===== src/rtl/occ_rom_arbiter.sv =====
// Round-robin arbiter sharing one Occ ROM read port among N_REQ cores.
// Latency: request->ROM ce 1 cycle, ROM valid->strobe 1 cycle; requesters hold ce until their strobe.
module occ_rom_arbiter #(
  parameter int N_REQ   = 4,
  parameter int ADDR_W  = 8,
  parameter int DATA_W  = 32,
  parameter int TIMEOUT = 64
) (
  input  logic                    clk,
  input  logic                    rst,
  input  logic [N_REQ-1:0]        req_ce_i,
  input  logic [N_REQ*ADDR_W-1:0] req_addr_i,
  output logic [DATA_W-1:0]       req_data_o,
  output logic [N_REQ-1:0]        req_valid_o,
  output logic                    ce_rom_Occ_o,
  output logic [ADDR_W-1:0]       addr_rom_Occ_o,
  input  logic [DATA_W-1:0]       data_Occ_i,
  input  logic                    data_Occ_valid_i,
  output logic [N_REQ-1:0]        grant_o,
  output logic                    busy_o,
  output logic                    timeout_o
);

  localparam int PTR_W = (N_REQ > 1) ? $clog2(N_REQ) : 1;
  localparam int CNT_W = (TIMEOUT > 1) ? $clog2(TIMEOUT) : 1;

  typedef enum logic [1:0] {
    ST_IDLE,
    ST_BUSY,
    ST_RESP
  } state_t;

  state_t              state_q, state_nxt;
  logic [PTR_W-1:0]    rr_ptr_q, rr_ptr_nxt;
  logic [PTR_W-1:0]    win_q, win_nxt;
  logic [CNT_W-1:0]    cnt_q, cnt_nxt;
  logic [DATA_W-1:0]   data_q, data_nxt;
  logic [N_REQ-1:0]    valid_q, valid_nxt;
  logic [N_REQ-1:0]    grant_q, grant_nxt;
  logic                ce_q, ce_nxt;
  logic [ADDR_W-1:0]   addr_q, addr_nxt;
  logic                busy_q, busy_nxt;
  logic                tmo_q, tmo_nxt;

  logic                win_found;
  logic [PTR_W-1:0]    win_idx;
  logic [ADDR_W-1:0]   sel_addr;

  // Scan upward from rr_ptr with wrap; the sum needs one extra bit before folding.
  always_comb begin
    logic [PTR_W:0] idx_w;
    win_found = 1'b0;
    win_idx   = '0;
    idx_w     = '0;
    for (int i = 0; i < N_REQ; i++) begin
      idx_w = {1'b0, rr_ptr_q} + (PTR_W+1)'(i);
      if (idx_w >= (PTR_W+1)'(N_REQ)) begin
        idx_w = idx_w - (PTR_W+1)'(N_REQ);
      end
      if (!win_found && req_ce_i[idx_w[PTR_W-1:0]]) begin
        win_found = 1'b1;
        win_idx   = idx_w[PTR_W-1:0];
      end
    end
  end

  always_comb begin
    sel_addr = '0;
    for (int i = 0; i < N_REQ; i++) begin
      if (win_idx == PTR_W'(i)) begin
        sel_addr = req_addr_i[i*ADDR_W +: ADDR_W];
      end
    end
  end

  always_comb begin
    state_nxt  = state_q;
    rr_ptr_nxt = rr_ptr_q;
    win_nxt    = win_q;
    cnt_nxt    = cnt_q;
    data_nxt   = data_q;
    valid_nxt  = '0;
    grant_nxt  = grant_q;
    ce_nxt     = ce_q;
    addr_nxt   = addr_q;
    busy_nxt   = busy_q;
    tmo_nxt    = tmo_q;

    case (state_q)
      ST_IDLE: begin
        if (win_found) begin
          state_nxt = ST_BUSY;
          win_nxt   = win_idx;
          grant_nxt = N_REQ'(1) << win_idx;
          addr_nxt  = sel_addr;
          ce_nxt    = 1'b1;
          cnt_nxt   = '0;
          busy_nxt  = 1'b1;
        end
      end

      ST_BUSY: begin
        if (data_Occ_valid_i) begin
          data_nxt  = data_Occ_i;
          state_nxt = ST_RESP;
          ce_nxt    = 1'b0;
          valid_nxt = grant_q;
        end else if (cnt_q == CNT_W'(TIMEOUT-1)) begin
          // Release the requester with zero data so it cannot stall forever.
          data_nxt  = '0;
          tmo_nxt   = 1'b1;
          state_nxt = ST_RESP;
          ce_nxt    = 1'b0;
          valid_nxt = grant_q;
        end else begin
          cnt_nxt = cnt_q + CNT_W'(1);
        end
      end

      ST_RESP: begin
        state_nxt  = ST_IDLE;
        grant_nxt  = '0;
        busy_nxt   = 1'b0;
        rr_ptr_nxt = (win_q == PTR_W'(N_REQ-1)) ? '0 : win_q + PTR_W'(1);
      end

      default: begin
        state_nxt = ST_IDLE;
        grant_nxt = '0;
        ce_nxt    = 1'b0;
        busy_nxt  = 1'b0;
      end
    endcase
  end

  always_ff @(posedge clk) begin
    if (rst) begin
      state_q  <= ST_IDLE;
      rr_ptr_q <= '0;
      win_q    <= '0;
      cnt_q    <= '0;
      data_q   <= '0;
      valid_q  <= '0;
      grant_q  <= '0;
      ce_q     <= 1'b0;
      addr_q   <= '0;
      busy_q   <= 1'b0;
      tmo_q    <= 1'b0;
    end else begin
      state_q  <= state_nxt;
      rr_ptr_q <= rr_ptr_nxt;
      win_q    <= win_nxt;
      cnt_q    <= cnt_nxt;
      data_q   <= data_nxt;
      valid_q  <= valid_nxt;
      grant_q  <= grant_nxt;
      ce_q     <= ce_nxt;
      addr_q   <= addr_nxt;
      busy_q   <= busy_nxt;
      tmo_q    <= tmo_nxt;
    end
  end

  assign req_data_o     = data_q;
  assign req_valid_o    = valid_q;
  assign grant_o        = grant_q;
  assign ce_rom_Occ_o   = ce_q;
  assign addr_rom_Occ_o = addr_q;
  assign busy_o         = busy_q;
  assign timeout_o      = tmo_q;

endmodule


===== config.mk =====
export PLATFORM = ihp-sg13g2
export DESIGN_NAME = occ_rom_arbiter
export DESIGN_NICKNAME = d
export VERILOG_FILES = /design/src/rtl/occ_rom_arbiter.sv
export SDC_FILE = /design/constraint.sdc
export NUM_CORES = 1
export LEC_CHECK = 0
export BUFFER_PORTS_ARGS = -buffer_cell sg13g2_buf_2
export CORE_ASPECT_RATIO = 1.75
export CORE_UTILIZATION = 45
export DETAILED_ROUTE_END_ITERATION = 16
export PLACE_DENSITY = 0.83
export SKIP_CTS_REPAIR_TIMING = 1
export SYNTH_ARGS = -nofsm -noshare
export SYNTH_HDL_FRONTEND = slang
export SYNTH_SLANG_ARGS = --single-unit

===== constraint.sdc =====
create_clock -name clk -period 1.14 [get_ports clk]
set_input_delay 0.057 -clock clk [delete_from_list [all_inputs] [get_ports clk]]
set_output_delay 0.057 -clock clk [all_outputs]
set_load 0.01 [all_outputs]

===== ihp-sg13g2_excerpts/config.mk =====
# Some lines of ihp-sg13g2/config.mk
# A value set with ?= is a default, which the design's own settings replace.
export DONT_USE_CELLS += \
sg13g2_lgcp_1 \
sg13g2_sighold \
sg13g2_slgcp_1 \
sg13g2_dfrbp_2
export IO_PLACER_V ?= Metal2
export IO_PLACER_H ?= Metal3
export MIN_ROUTING_LAYER    ?= Metal2
export MAX_ROUTING_LAYER    ?= Metal5

===== ihp-sg13g2_excerpts/tech.lef =====
# Some lines of ihp-sg13g2/lef/sg13g2_tech.lef
LAYER Metal1
  TYPE ROUTING ;
  DIRECTION HORIZONTAL ;
  PITCH 0.42 ;
  WIDTH 0.16 ;
END Metal1
LAYER Metal2
  TYPE ROUTING ;
  DIRECTION VERTICAL ;
  PITCH 0.48 ;
  WIDTH 0.20 ;
END Metal2
LAYER Metal3
  TYPE ROUTING ;
  DIRECTION HORIZONTAL ;
  PITCH 0.42 ;
  WIDTH 0.20 ;
END Metal3
LAYER Metal4
  TYPE ROUTING ;
  DIRECTION VERTICAL ;
  PITCH 0.48 ;
  WIDTH 0.20 ;
END Metal4
LAYER Metal5
  TYPE ROUTING ;
  DIRECTION HORIZONTAL ;
  PITCH 0.42 ;
  WIDTH 0.20 ;
END Metal5
# Some lines of ihp-sg13g2/lef/sg13g2_stdcell.lef
SITE CoreSite
  CLASS CORE ;
  SIZE 0.48 BY 3.78 ;
END CoreSite

===== ihp-sg13g2_excerpts/setRC.tcl =====
# Some lines of ihp-sg13g2/setRC.tcl
# kohm/um and pF/um, for estimates until the routed wires are extracted.
set_layer_rc -layer Metal2 -resistance 2.53519E-03 -capacitance 1.69121E-04
set_layer_rc -layer Metal3 -resistance 1.54329E-03 -capacitance 1.82832E-04
set_layer_rc -layer Metal4 -resistance 6.31424E-04 -capacitance 1.66454E-04
set_layer_rc -layer Metal5 -resistance 6.84051E-04 -capacitance 8.57431E-05
set_wire_rc -signal -resistance 2.07259E-03 -capacitance 1.73072E-04
set_wire_rc -clock -resistance 2.48603E-03 -capacitance 1.44812E-04

===== ihp-sg13g2_excerpts/cells.lib =====
/* Parts of the Liberty data used for synthesis and timing (excerpt, values as in the source). It
   holds, for a selection of cell families, the type with the most total area after synthesis (run
   1). Some cells of the worst setup path after layout (run 1) are included. Delay tables are given
   for some arcs of that path. Other cells, attributes and tables are omitted. */
/* ihp-sg13g2/lib/sg13g2_stdcell_typ_1p20V_25C.lib */
library (sg13g2_stdcell_typ_1p20V_25C) {
  delay_model : table_lookup;
  capacitive_load_unit (1,pf);
  leakage_power_unit : "1pW";
  time_unit : "1ns";
  voltage_unit : "1V";
  nom_temperature : 25;
  nom_voltage : 1.2;
  operating_conditions (sg13g2_stdcell_typ_1p20V_25C) {
    process : 1;
    temperature : 25;
    voltage : 1.2;
  }
  lu_table_template (TIMING_DELAY_7x7ds1) {
    variable_1 : input_net_transition;
    variable_2 : total_output_net_capacitance;
  }
  cell (sg13g2_a22oi_1) {
    area : 10.8486;
    cell_leakage_power : 138.865;
    pin (Y) {
      direction : "output";
      function : "!((A1*A2)+(B1*B2))";
    }
    pin (A1) {
      direction : "input";
      capacitance : 0.00310361;
    }
    pin (A2) {
      direction : "input";
      capacitance : 0.00309569;
    }
    pin (B1) {
      direction : "input";
      capacitance : 0.00303787;
    }
    pin (B2) {
      direction : "input";
      capacitance : 0.00301539;
    }
  }
  cell (sg13g2_buf_2) {
    area : 9.072;
    pin (X) {
      direction : "output";
      function : "A";
      timing () {
        related_pin : "A";
        timing_sense : positive_unate;
        timing_type : combinational;
        cell_rise (TIMING_DELAY_7x7ds1) {
          index_1 ("0.0186, 0.0966, 0.174, 0.3294, 0.6408, 1.263, 2.5074");
          index_2 ("0.001, 0.0468, 0.078, 0.1296, 0.216, 0.36, 0.6");
          values ( \
            "0.0560683, 0.126202, 0.169967, 0.241918, 0.362315, 0.562233, 0.895548", \
            "0.0935084, 0.164723, 0.20844, 0.280341, 0.400506, 0.601202, 0.934418", \
            "0.117733, 0.190429, 0.234213, 0.306203, 0.42641, 0.626761, 0.960431", \
            "0.152792, 0.229717, 0.272788, 0.344359, 0.46425, 0.664215, 0.997503", \
            "0.200937, 0.287749, 0.330368, 0.401223, 0.520785, 0.719891, 1.05289", \
            "0.26609, 0.368462, 0.411913, 0.48229, 0.601108, 0.800279, 1.13212", \
            "0.354724, 0.48041, 0.528316, 0.600564, 0.719995, 0.917843, 1.24889" \
          );
        }
      }
    }
    pin (A) {
      direction : "input";
      capacitance : 0.00261926;
    }
  }
  cell (sg13g2_dfrbpq_1) {
    area : 48.9888;
    cell_leakage_power : 510.516;
    pin (Q) {
      direction : "output";
      function : "IQ";
    }
    pin (CLK) {
      direction : "input";
      capacitance : 0.00276968;
    }
    pin (D) {
      direction : "input";
      capacitance : 0.00141962;
    }
    pin (RESET_B) {
      direction : "input";
      capacitance : 0.00508666;
    }
    ff (IQ,IQN) {
      clear : "RESET_B'";
      clocked_on : "CLK";
      next_state : "D";
    }
  }
  cell (sg13g2_dfrbpq_2) {
    area : 50.8032;
    pin (Q) {
      direction : "output";
      function : "IQ";
      timing () {
        related_pin : "CLK";
        timing_sense : non_unate;
        timing_type : rising_edge;
        cell_rise (TIMING_DELAY_7x7ds1) {
          index_1 ("0.0186, 0.0966, 0.174, 0.3294, 0.6408, 1.263, 2.5074");
          index_2 ("0.001, 0.0468, 0.078, 0.1296, 0.216, 0.36, 0.6");
          values ( \
            "0.167479, 0.239245, 0.282804, 0.354412, 0.474129, 0.673521, 1.006", \
            "0.205028, 0.276785, 0.320311, 0.392013, 0.511729, 0.711206, 1.04357", \
            "0.230715, 0.302456, 0.345941, 0.417511, 0.537241, 0.736556, 1.0695", \
            "0.269105, 0.340814, 0.384362, 0.455974, 0.575667, 0.774967, 1.10725", \
            "0.3243, 0.396061, 0.439583, 0.511148, 0.630938, 0.830225, 1.16242", \
            "0.400433, 0.47233, 0.515871, 0.587529, 0.707205, 0.906748, 1.23883", \
            "0.502744, 0.575123, 0.618683, 0.690349, 0.810033, 1.00941, 1.34157" \
          );
        }
      }
    }
    pin (CLK) {
      direction : "input";
      capacitance : 0.00277906;
    }
    pin (D) {
      direction : "input";
      capacitance : 0.00142328;
    }
    pin (RESET_B) {
      direction : "input";
      capacitance : 0.00513072;
    }
    ff (IQ,IQN) {
      clear : "RESET_B'";
      clocked_on : "CLK";
      next_state : "D";
    }
  }
  cell (sg13g2_nor2_1) {
    area : 7.2576;
    cell_leakage_power : 82.9235;
    pin (Y) {
      direction : "output";
      function : "!(A+B)";
    }
    pin (A) {
      direction : "input";
      capacitance : 0.00304068;
    }
    pin (B) {
      direction : "input";
      capacitance : 0.00291906;
    }
  }
}

==> Yosys cells after proc, flatten, opt, wreduce, memory -nomap -nowiden <==
Index checks and enable logic that the tools add are counted.
{ "totals": {"regBits": 63, "in_bits": 71, "output_inout_bits": 51, "wordCells": 105} }
{ "op_classes": {"addsub": 9, "magnitude_cmp": 8, "n_eq_ne": 11, "shift": 1, "n_mux": 44, "bitwise_logic": 3, "n_reduce_logical": 18} }
{ "ops": {"columns": ["cell", "n"], "rows": [
  ["$mux W32", 2],
  ["$mux W8", 4],
  ["$mux W2", 12],
  ["$mux W6", 3],
  ["$lt A2 B3 Y1 const B", 4],
  ["$mux W4", 3],
  ["$pmux W6 S2", 1],
  ["$mux W1", 11],
  ["$ge A3 B3 Y1 const B", 3],
  ["$bmux W1 S2", 4],
  ["$eq A2 B2 Y1 const B", 4],
  ["$pmux W4 S2", 1],
  ["$reduce_and A2 Y1", 4],
  ["$sub A2 B1 Y2 const B", 4],
  ["$add A2 B2 Y3 const B", 2],
  ["$add A6 B1 Y6 const B", 1],
  ["$eq A6 B6 Y1 const B", 1],
  ["$ne A2 B2 Y1 const B", 3],
  ["$reduce_and A3 Y1", 2],
  ["$eq A2 B1 Y1 const B", 2],
  ["$logic_not A2 Y1", 2],
  ["$pmux W2 S2", 1],
  ["$reduce_and A4 Y1", 1],
  ["$reduce_bool A2 Y1", 2],
  ["other kinds (11)", 17]
]} }

==> Longest topological paths before layout <==
Gate-level depths: netlist (run 1).
{ "logic_depth": {"word_depth": 19, "mapped_depth": 8, "ltp_nobuf": 6} }

==> Least setup slack after synthesis (run 1) <==
OpenSTA, ideal clock, no wires.
{ "synth_timing": {"path_type": "register to register", "startpoint": "register rr_ptr_q[1]", "endpoint": "register addr_q[0] (netlist: addr_rom_Occ_o[0])", "setup_ns": 0.120, "arrival_time_ns": 0.964, "required_time_ns": 1.020, "slack_ns": 0.056, "path_stages_with_launch": 7, "n_path_buf": 1, "period_less_slack_ns": 1.084, "cell_sequence": "dfrbpq_1 -> mux2_1 -> a221oi_1 -> buf_4 -> mux2_1 -> a22oi_1 -> nand2_1"} }
{ "synth_via": {"elab_chain_cells": 19, "word_cells_on_any_way": 46, "classes_between": "7 x add/sub; 4 x order compare; 3 x eq/ne; 24 x mux; 8 x reduce/logical"} }
{ "synth_lines": {"columns": ["element", "line", "source"], "rows": [
  ["from (decl)", "34", "logic [PTR_W-1:0] rr_ptr_q, rr_ptr_nxt;"],
  ["from (signal assigned)", "151", "rr_ptr_q <= rr_ptr_nxt;"],
  ["branches (longest 19 deep; another with $add A2 B1 Y3)", null, null],
  ["to (signal assigned)", "158", "addr_q <= addr_nxt;"],
  ["to (decl)", "41", "logic [ADDR_W-1:0] addr_q, addr_nxt;"]
]} }
Parallel ways; which one is timed is not known. The select of a mux whose other input is x is not followed.
A chain may end at the register's enable or synchronous reset.

==> Final worst setup path (run 1) <==
{ "layout_timing": {"startpoint": "register rr_ptr_q[1]", "endpoint": "register addr_q[6] (netlist: addr_rom_Occ_o[6])"} }
Same word-level chain as after synthesis.

==> Cells and area after synthesis (run 1), for the excerpt's cell types <==
{ "synth_cells_by_type": {"columns": ["cell_type", "n", "area_um2"], "rows": [
  ["dfrbpq_1", 63, 3086.3],
  ["a22oi_1", 42, 455.6],
  ["nor2_1", 53, 384.7],
  ["buf_2", 9, 81.6],
  ["types not in the excerpt (26)", 113, 1228.3],
  ["all cells", 280, 5236.6]
]} }

==> Cell delays on the worst setup path of the routed design (run 1) <==
Loads are pin plus wire capacitance. Wire resistance can move a delay away from a plain table lookup.
{ "layout_launch": {"path_type": "register to register", "launch_clk_at_ns": 0.2921} }
{ "layout_arcs": {"columns": ["cell_type", "arc", "edge_in_out", "wire_delay_in_ns", "input_slew_ns", "fanout", "output_load_pF", "arc_delay_ns", "t_out_ns"], "rows": [
  ["dfrbpq_2", "CLK -> Q", "rise -> rise", 0.0000, 0.0262, 2, 0.0112, 0.1870, 0.4792],
  ["buf_2", "A -> X", "rise -> rise", 0.0001, 0.0367, 3, 0.0161, 0.0879, 0.5671],
  ["inv_1", "A -> Y", "rise -> fall", 0.0001, 0.0434, 2, 0.0089, 0.0474, 0.6146],
  ["a221oi_1", "A2 -> Y", "fall -> rise", 0.0001, 0.0370, 2, 0.0113, 0.2177, 0.8324],
  ["buf_4", "A -> X", "rise -> rise", 0.0001, 0.2022, 8, 0.0622, 0.2023, 1.0349],
  ["buf_8", "A -> X", "rise -> rise", 0.0016, 0.0814, 2, 0.0124, 0.0908, 1.1273],
  ["mux2_1", "S -> X", "rise -> fall", 0.0001, 0.0227, 1, 0.0060, 0.1551, 1.2826],
  ["nand2_1", "B -> Y", "fall -> rise", 0.0001, 0.0422, 1, 0.0061, 0.0501, 1.3328],
  ["nand2_1", "B -> Y", "rise -> fall", 0.0001, 0.0532, 1, 0.0021, 0.0509, 1.3837]
]} }
{ "layout_path_end": {"arrival_time_ns": 1.3838, "required_time_ns": 1.3149, "slack_ns": -0.0688} }

==> summary.txt, run 1 <==
Pwr
  – P_leak: between 0.2 and 0.3 uW
  – VDD IR max: roughly 5.5 mV
  – PwrDens: roughly 800 mW/mm^2

GRT
  – Gr ovfl total: 0
  – Gr usage total: ~8.4%
  – Vias in the first global route: roughly 2600
  – Initial antenna violation count: 0
  – First-pass GRT wire length: between 15000 and 20000 um
  – Largest net degree at the start of global routing: 17

Setup path
  – CP Launch Type: flop
  – Crit path max fanout: 8
  – CP endpoint kind: flop
  – Worst EP arrival: roughly 1400 ps
  – WS Path Type: flop to flop
  – WP data required: roughly 1300 ps

Yosys
  – Sequential fraction of the synthesis area: about three fifths
  – Synth Cell Area: 0.00524 mm^2
  – Cells after Synth: 280
  – Syn Area/Cell: 18.7 um^2
  – Primary FF master, synth: dfrbpq_1
  – Yosys warnings: 1
  – Flops & latches, synth: 63
  – Post-synth cell types: 30

Route
  – Vias/cell: 5.31
  – Detailed Routing Iterations Pass 1: 4
  – DR WL/cell: 25.3 um
  – # DRC: 0
  – Post-Route WL: between 10000 and 15000 um
  – Number of DRC markers in iteration 0: about 160
  – DR vias: approximately 2800
  – Antenna viol nets, final: 0

STA
  – Setup TNS: -329 ps
  – RSZ-0062 raised after global routing: true
  – FMAX: 827 MHz
  – Fin worst setup slack: -68.8 ps
  – Final Hold Vio Count: 1
  – Worst slew pin tran: around 240 ps
  – Skew final: about 10 ps
  – Max-fanout violation count: 1
  – Final Slew Violations: 0
  – Final setup vio count: 9
  – Final hold slack: -28.8 ps
  – Tcrit/Tclk final: 106%
  – Minimum clock period: between 1000 and 1500 ps
  – Max-Slew Margin vs Limit: approximately nine tenths

Die
  – Ports: around 120
  – Total die area: between 0.02 and 0.025 mm^2
  – Die width: approximately 120 um
  – Starting density of the core: a little under half
  – Site Rows: 37
  – Placeable Area: between 0.01 and 0.015 mm^2
  – Die H: ~180 um
  – TAP cells: 0

Placement
  – Cell count after placement: approximately 480
  – Routability cong.: approximately 0.57
  – IO buf count: 121
  – DPL Wire Length: between 9000 and 10000 um

Clocking
  – TritonCTS Sinks: 63
  – CTS max path bufs: 2
  – CTS clk-pin slew, worst paths: ~30 ps
  – Worst-skew pair later-pin latency: between 200 and 300 ps
  – Total CTS buffers: 17
  – Root Driver: buf_8
  – CTS tree: done
  – H-tree levels: 4

Finish
  – Footprint of the multi-input gates: slightly below 0.002 mm^2
  – Share of layout cells above drive strength 1: a little under a third
  – Layout Utilization: 73.0%
  – Register area: between 0.003 and 0.004 mm^2
  – Layout Nets: about 610
  – Antenna cells: 0
  – Number of fill cells: between 500 and 600
  – Post-Layout Cell Count: around 540
  – Area grow syn2layout: 58.2%

Outcome
  – Status: complete, but fails checks
  – Failing checks: negative hold slack, max-fanout violations, negative setup slack

Run
  – Max Cap Viol: 0

Worst hold path
  – Worst min-delay path category: primary input to flop
==> placed cells by master (no fill, tap or decap), types with 2 or more instances in the layout <==
cell type        n
a22oi_1         42
dlygate4sd3_1   32
nand3_1          2
nor2_2           3
buf_8            4
and2_1           5
nor3_2           2
nand3b_1         2
nand2_1         22
buf_2          130
o21ai_1          6
nor2_1          53
xnor2_1          5
mux2_1          17
buf_4            3
or2_1            2
dfrbpq_1        62
tiehi           63
inv_1           10
buf_1           25
a21oi_2          4
a21oi_1         10
buf_16          16
a221oi_1         3
==> registers in the layout (all words and copies together) (netlist names) <==
register / flops
cnt_q: 6
ce_rom_Occ_o: 1
req_data_o: 32
req_valid_o: 4
rr_ptr_q: 2
timeout_o: 1
busy_o: 1
addr_rom_Occ_o: 8
win_q: 2
state_q: 2
grant_o: 4
==> area by class of cell <==
| type | instances | share of cell area, % |
|---|---|---|
| timing repair buffer | 193 | 24.1 |
| tie | 63 | 5.52 |
| clock buffer | 17 | 9.05 |
| multi-input combinational | 189 | 23.4 |
| clock inverter | 1 | 0.0657 |
| inverter | 9 | 0.591 |
| sequential | 63 | 37.3 |
==> power by group <==
part	internal [uW]	switching, uW
clock network	2100	773
logic	321	296
registers	3140	43.9
==> cells in the mapped netlist (all sizes together), types with 3 or more instances <==
cell | count | area, um^2
a21oi | 14 | 143
a221oi | 3 | 43.5
a22oi | 42 | 456
and2 | 5 | 45.4
buf | 18 | 187
dfrbpq | 63 | 3090
inv | 9 | 49.0
mux2 | 17 | 308
nand2 | 23 | 167
nor2 | 56 | 417
nor3 | 3 | 27.2
o21ai | 6 | 54.4
xnor2 | 5 | 72.6
==> metrics by stage <==
step | hold WS (ps) | cell area (um^2) | setup slack (ps) | power, uW
global placement | 236 | 6890 | 15.6 | 3700
finish | -28.8 | 8280 | -68.8 | 6680
global route | 1.01 | 8280 | -124 | 6870
floorplan | 171 | 5690 | 56.1 | 3480
detailed placement | 241 | 6890 | -73.1 | 3720
CTS | -70.9 | 7640 | -89.2 | 6610
==> path summary, 6_finish.rpt <==
check             slack, ps          start  depth (start not counted)                 to
setup / recovery        -70    rr_ptr_q[1]                          8  addr_rom_Occ_o[6]
hold / removal          -30  data_Occ_i[4]                          3      req_data_o[4]
hold reg to reg         290     grant_o[0]                          1     req_valid_o[0]
setup reg to reg        -70    rr_ptr_q[1]                          8  addr_rom_Occ_o[6]
==> logic make-up after synthesis <==
| kind of cell | Yosys count | share of synthesized area, % |
|---|---|---|
| flops | 63 | 58.9 |
| simple gates | 101 | 15.6 |
| mux | 17 | 5.89 |
| other cells | 1 | 0.139 |
| buf+inv | 27 | 4.50 |
| xor+xnor | 5 | 1.39 |
| compound gates | 66 | 13.6 |
==> critical path: stages, from the launching register on <==
cell,delay [ps]
dfrbpq_2,190
buf_2,90
inv_1,50
a221oi_1,220
buf_4,200
buf_8,90
mux2_1,160
nand2_1,50
nand2_1,50
==> per-layer routing <==
layer / track usage [%] / vias to the layer above / wire length (um) / part of all wire (%)
Metal3: 10.4 / 86 / 4800 / 35
Metal2: 25.7 / 1276 / 8220 / 61
Metal5: 0 / - / 0 / 0
Metal4: 0 / 0 / 515 / 3.8
Metal1: - / 1478 / - / -
Power figures use the tool's default switching activity.
==> inputs of run 2 (changes only) <==
--- a/config.mk
+++ b/config.mk
@@ -9,7 +9,9 @@
 export CORE_ASPECT_RATIO = 1.75
 export CORE_UTILIZATION = 45
 export DETAILED_ROUTE_END_ITERATION = 16
+export GPL_ROUTABILITY_DRIVEN = 0
 export PLACE_DENSITY = 0.83
+export RECOVER_POWER = 25
 export SKIP_CTS_REPAIR_TIMING = 1
 export SYNTH_ARGS = -nofsm -noshare
 export SYNTH_HDL_FRONTEND = slang
==> run 2 against run 1 <==
Compared with the run above: the run still ends with negative hold slack, max-fanout violations, negative setup slack unresolved; maximum frequency increased by 0.37%; sequential share of layout area increased by 0.21 points; global-route usage unchanged; routed wire length decreased by 0.59%; critical endpoint unchanged; combinational power decreased by 1%; die area unchanged.
==> summary.txt, run 2 (synthesis results as in run 1) <==
Finish
  – Max reg flops: 32
  – Area grow syn2layout: 57.3%
  – Share of layout cells above drive strength 1: between 20% and 30%
  – Most common cell after layout, fill and taps aside: buf_2
  – Fin area: 0.00824 mm^2
  – Commonest non-fill, non-tap cells in the layout: buf_2, tiehi, dfrbpq_1
  – Antenna cells: 0
  – Number of fill cells: ~530
  – Layout Nets: 607

Pwr
  – VDD IR max: 5.48 mV
  – Overall Power: around 6700 uW
  – P_leak: around 0.26 uW
  – PwrDens: ~810 mW/mm^2

Outcome
  – Status: complete, but fails checks
  – Failing checks: negative hold slack, max-fanout violations, negative setup slack

STA
  – Final Slew Violations: 0
  – FMAX: around 830 MHz
  – Tcrit/Tclk final: 106%
  – Max-fanout violation count: 1
  – Max-Slew Margin vs Limit: between 90% and 100%
  – Final Hold Vio Count: 1
  – RSZ-0062 raised after global routing: true
  – Fin worst setup slack: -64.3 ps
  – Final setup vio count: 9
  – Worst slew pin tran: about 240 ps
  – Skew final: around 9.4 ps
  – Minimum clock period: ~1200 ps
  – Final hold slack: -25.6 ps

Setup path
  – WS Path Type: flop to flop
  – Crit path max fanout: 8
  – CP endpoint kind: flop
  – Flop2flop setup slack: -60 ps
  – WP data required: between 1000 and 1500 ps
  – CP Launch Type: flop
  – Worst EP arrival: between 1000 and 1500 ps

GRT
  – Largest net degree at the start of global routing: 17
  – Initial antenna violation count: 0
  – Gr usage total: under 10%
  – Gr ovfl total: 0
  – Vias in the first global route: about 2600
  – First-pass GRT wire length: 18700 um

Route
  – DR vias: ~2800
  – Post-Route WL: between 10000 and 15000 um
  – Number of DRC markers in iteration 0: 160
  – # DRC: 0
  – DR WL/cell: 25.2 um
  – Detailed Routing Iterations Pass 1: 4
  – Antenna viol nets, final: 0
  – Vias/cell: roughly 5.2

Worst hold path
  – Worst min-delay path category: primary input to flop

Placement
  – IO buf count: 121
  – DP Worst Slack: -73.1 ps
  – Placed instance area: 0.00689 mm^2
  – DPL Wire Length: between 9000 and 10000 um

Clocking
  – Total CTS buffers: 17
  – TritonCTS Sinks: 63
  – CTS tree: done
  – Root Driver: buf_8
  – CTS max path bufs: 2
  – H-tree levels: 4
  – CTS clk-pin slew, worst paths: ~30 ps
  – Worst-skew pair later-pin latency: ~290 ps

Die
  – Ports: ~120
  – Site Rows: 37
  – Die width: 117 um
  – Placeable Area: 0.0113 mm^2
  – TAP cells: 0
  – Die H: about 180 um
  – Starting density of the core: around 46%
  – Total die area: between 0.02 and 0.025 mm^2

Run
  – Max Cap Viol: 0
[run 2: layer usage]
| metal | vias to the layer above | wire, um | global-route usage [%] |
|---|---|---|---|
| Metal1 | 1479 | - | - |
| Metal2 | 1234 | 8060 | 25.7 |
| Metal3 | 90 | 4750 | 10.4 |
| Metal4 | 0 | 644 | 0 |
| Metal5 | - | 0 | 0 |
[run 2: path summary, 6_finish.rpt]
kind / depth (start not counted) / end / start
max: 8 / addr_rom_Occ_o[6] / rr_ptr_q[1]
min: 3 / req_data_o[4] / data_Occ_i[4]
max reg2reg: 8 / addr_rom_Occ_o[6] / rr_ptr_q[1]
min reg2reg: 1 / req_valid_o[0] / grant_o[0]
[run 2: where the power goes]
part | switching, uW | internal [uW]
Sequential | 43.6 | 3140
Combinational | 295 | 313
Clock | 770 | 2100
[run 2: area by class of cell]
cell class	instances	area [um^2]	area share, %
Clock buffer	17	749	9.09
Clock inverter	1	5.44	0.0661
Inverter	9	49.0	0.595
Multi-Input combinational cell	189	1940	23.5
Sequential cell	63	3090	37.5
Tie cell	63	457	5.55
Timing Repair Buffer	193	1950	23.7
[run 2: metrics by stage]
step / hold WS, ps / TNS (ps) / utilization [%] / instances
2_1_floorplan: 171 / 0 / - / 342
3_3_place_gp: 236 / 0 / 60.7 / 479
3_5_place_dp: 241 / -544 / 60.7 / 479
4_1_cts: -70.9 / -750 / 67.4 / 497
5_1_grt: 1.01 / -909 / 72.6 / 535
6_report: -25.6 / -311 / 72.6 / 535
[run 2: critical path: stages, from the launching register on]
cell and delay, ps:
dfrbpq_2 190, buf_2 90, inv_1 50, a221oi_1 220, buf_4 200, buf_8 90
mux2_1 150, nand2_1 50, nand2_1 50
==> inputs of run 3 (changes only) <==
--- a/config.mk
+++ b/config.mk
@@ -6,11 +6,12 @@
 export NUM_CORES = 1
 export LEC_CHECK = 0
 export BUFFER_PORTS_ARGS = -buffer_cell sg13g2_buf_2
-export CORE_ASPECT_RATIO = 1.75
-export CORE_UTILIZATION = 45
+export CELL_PAD_IN_SITES_DETAIL_PLACEMENT = 1
+export CELL_PAD_IN_SITES_GLOBAL_PLACEMENT = 1
+export CORE_UTILIZATION = 35
 export DETAILED_ROUTE_END_ITERATION = 16
 export GPL_ROUTABILITY_DRIVEN = 0
-export PLACE_DENSITY = 0.83
+export PLACE_DENSITY = 0.82
 export RECOVER_POWER = 25
 export SKIP_CTS_REPAIR_TIMING = 1
 export SYNTH_ARGS = -nofsm -noshare
==> run 3 against run 2 <==
Compared with the run above: combinational power grew 3%; the flow finishes with violations (negative hold slack, max-fanout violations); critical endpoint is now addr_rom_Occ_o[1]; largest cell class unchanged; setup slack improved by 73 ps; critical path type unchanged; global-route usage decreased by 1.8 points; maximum frequency rose by 6.4%; hold slack better by 14 ps; clock-buffer cell count stayed put; sequential power about the same; first-iteration DRC count fell by 44%; total power shrank 18%; sequential cell count unchanged.
==> summary.txt, run 3 (synthesis results as in run 1) <==
STA
  – Final Hold Vio Count: 2
  – RSZ-0062 raised after global routing: true
  – Skew final: about 2.6 ps
  – Final hold slack: -11.3 ps
  – Minimum clock period: roughly 1100 ps
  – Final setup vio count: 0
  – Max-fanout violation count: 1
  – Worst slew pin tran: about 210 ps
  – Setup TNS: 0 ps
  – Final Slew Violations: 0
  – Tcrit/Tclk final: between 90% and 100%
  – Max-Slew Margin vs Limit: 91.8%
  – FMAX: ~900 MHz

Route
  – Post-Route WL: around 14000 um
  – Vias/cell: 5.05
  – DRT Metal2 WL: slightly below 8000 um
  – WL Metal3: between 5000 and 6000 um
  – Detailed Routing Iterations Pass 1: 4
  – Number of DRC markers in iteration 0: 89
  – Antenna viol nets, final: 0
  – DR WL/cell: around 26 um
  – DR vias: ~2800
  – # DRC: 0
  – Metal4 routed WL: approximately 160 um

Finish
  – Most common cell after layout, fill and taps aside: buf_2
  – Commonest non-fill, non-tap cells in the layout: buf_2, tiehi, dfrbpq_1
  – Register area: 0.00309 mm^2
  – Footprint of the multi-input gates: 0.00192 mm^2
  – Max reg flops: 32
  – Number of fill cells: roughly 970
  – Layout Nets: about 600
  – Share of layout cells above drive strength 1: 26.4%
  – Antenna cells: 0
  – Area grow syn2layout: 53.7%

Clocking
  – Worst-skew pair later-pin latency: between 300 and 400 ps
  – TritonCTS Sinks: 63
  – CTS clk-pin slew, worst paths: about 30 ps
  – CTS tree: done
  – H-tree levels: 4
  – CTS max path bufs: 2
  – Total CTS buffers: 17
  – Root Driver: buf_4

Worst hold path
  – Hold Startpoint: data_Occ_valid_i
  – Hold Path Sink: timeout_o
  – Hold depth: 4
  – Worst min-delay path category: primary input to flop

Die
  – Die width: approximately 160 um
  – Ports: 122
  – Die H: roughly 160 um
  – Total die area: about 0.025 mm^2
  – Starting density of the core: 36.7%
  – Placeable Area: 0.0143 mm^2
  – TAP cells: 0
  – Site Rows: 31

GRT
  – Vias in the first global route: around 2900
  – Largest net degree at the start of global routing: 17
  – Gr ovfl total: 0
  – Gr usage total: about 6.6%
  – Initial antenna violation count: 0
  – First-pass GRT wire length: 18500 um

Pwr
  – PwrDens: around 680 mW/mm^2
  – VDD IR max: slightly below 10 mV
  – P_leak: roughly 0.39 uW

Setup path
  – CP endpoint kind: flop
  – Worst r2r src: rr_ptr_q[1]
  – CP max stage cell: dfrbpq_2
  – Register-to-Register Path Depth: 7
  – Crit path max fanout: 7
  – Critical R2R Capture: addr_rom_Occ_o[1]
  – Delay-heaviest family, CP: multiplexers
  – WP data required: about 1400 ps
  – Crit path largest cell delay: 190 ps
  – Flop2flop setup slack: around 8.6 ps
  – CP dominant cell by count: mux2_1
  – CP Launch Type: flop
  – CP Cell Sequence: mux2_1 -> a221oi_1 -> buf_2 -> buf_8 -> mux2_1 -> a22oi_1 -> nand2_1
  – Worst EP arrival: around 1300 ps
  – CP bufs+invs: 2
  – WS Path Type: flop to flop

Outcome
  – Status: complete, but fails checks
  – Failing checks: negative hold slack, max-fanout violations

Run
  – Max Cap Viol: 0

Placement
  – IO buf count: 121
  – DPL Wire Length: ~10000 um
-- run 3: power by group --
group	internal [uW]	total, uW	switching [uW]
registers	3140	3190	46.8
clock network	1060	1660	600
logic	331	627	296
total	4530	5470	943
-- run 3: cell type report --
cell class	instances	share of cell area (%)
Multi-Input combinational cell	189	23.9
Timing Repair Buffer	203	26.5
Inverter	9	0.631
Sequential cell	63	38.4
Clock inverter	1	0.0676
Tie cell	63	5.68
Clock buffer	17	4.87
-- run 3: worst register-to-register path, stage delays in order (launching register included) --
cell      delay (ps)
dfrbpq_2         190
mux2_1           150
a221oi_1         130
buf_2            150
buf_8            100
mux2_1           160
a22oi_1           80
nand2_1           60
-- run 3: metal layers --
| layer | track usage, % | share of wire, % | vias up |
|---|---|---|---|
| Metal1 | - | - | 1495 |
| Metal2 | 15.9 | 56 | 1222 |
| Metal3 | 11.1 | 42 | 34 |
| Metal4 | 0.0551 | 1.1 | 2 |
| Metal5 | 0 | 0.31 | - |
-- run 3: through the flow --
step                      total power (uW)  instances  utilization (%)  area [um^2]  worst slack [ps]
final                                 5470        545             56.3         8050              8.62
after global routing                  5680        545             56.3         8050             -53.3
after CTS                             5400        495             51.0         7280             -53.0
after detailed placement              3730        477             48.2         6880             -36.9
after global placement                3710        477             48.2         6880              14.1
after floorplan                       3480        342                -         5690              56.1
-- run 3: worst max path at each step --
stage	from	endpoint	slack, ps	cells after the start
global placement	rr_ptr_q[1]	addr_rom_Occ_o[6]	10	7
CTS	rr_ptr_q[1]	addr_rom_Occ_o[3]	-50	9
floorplan	rr_ptr_q[1]	addr_rom_Occ_o[0]	60	6
global route	rr_ptr_q[1]	addr_rom_Occ_o[1]	-50	9
detailed placement	rr_ptr_q[1]	addr_rom_Occ_o[3]	-40	9
finish	rr_ptr_q[1]	addr_rom_Occ_o[1]	9	7
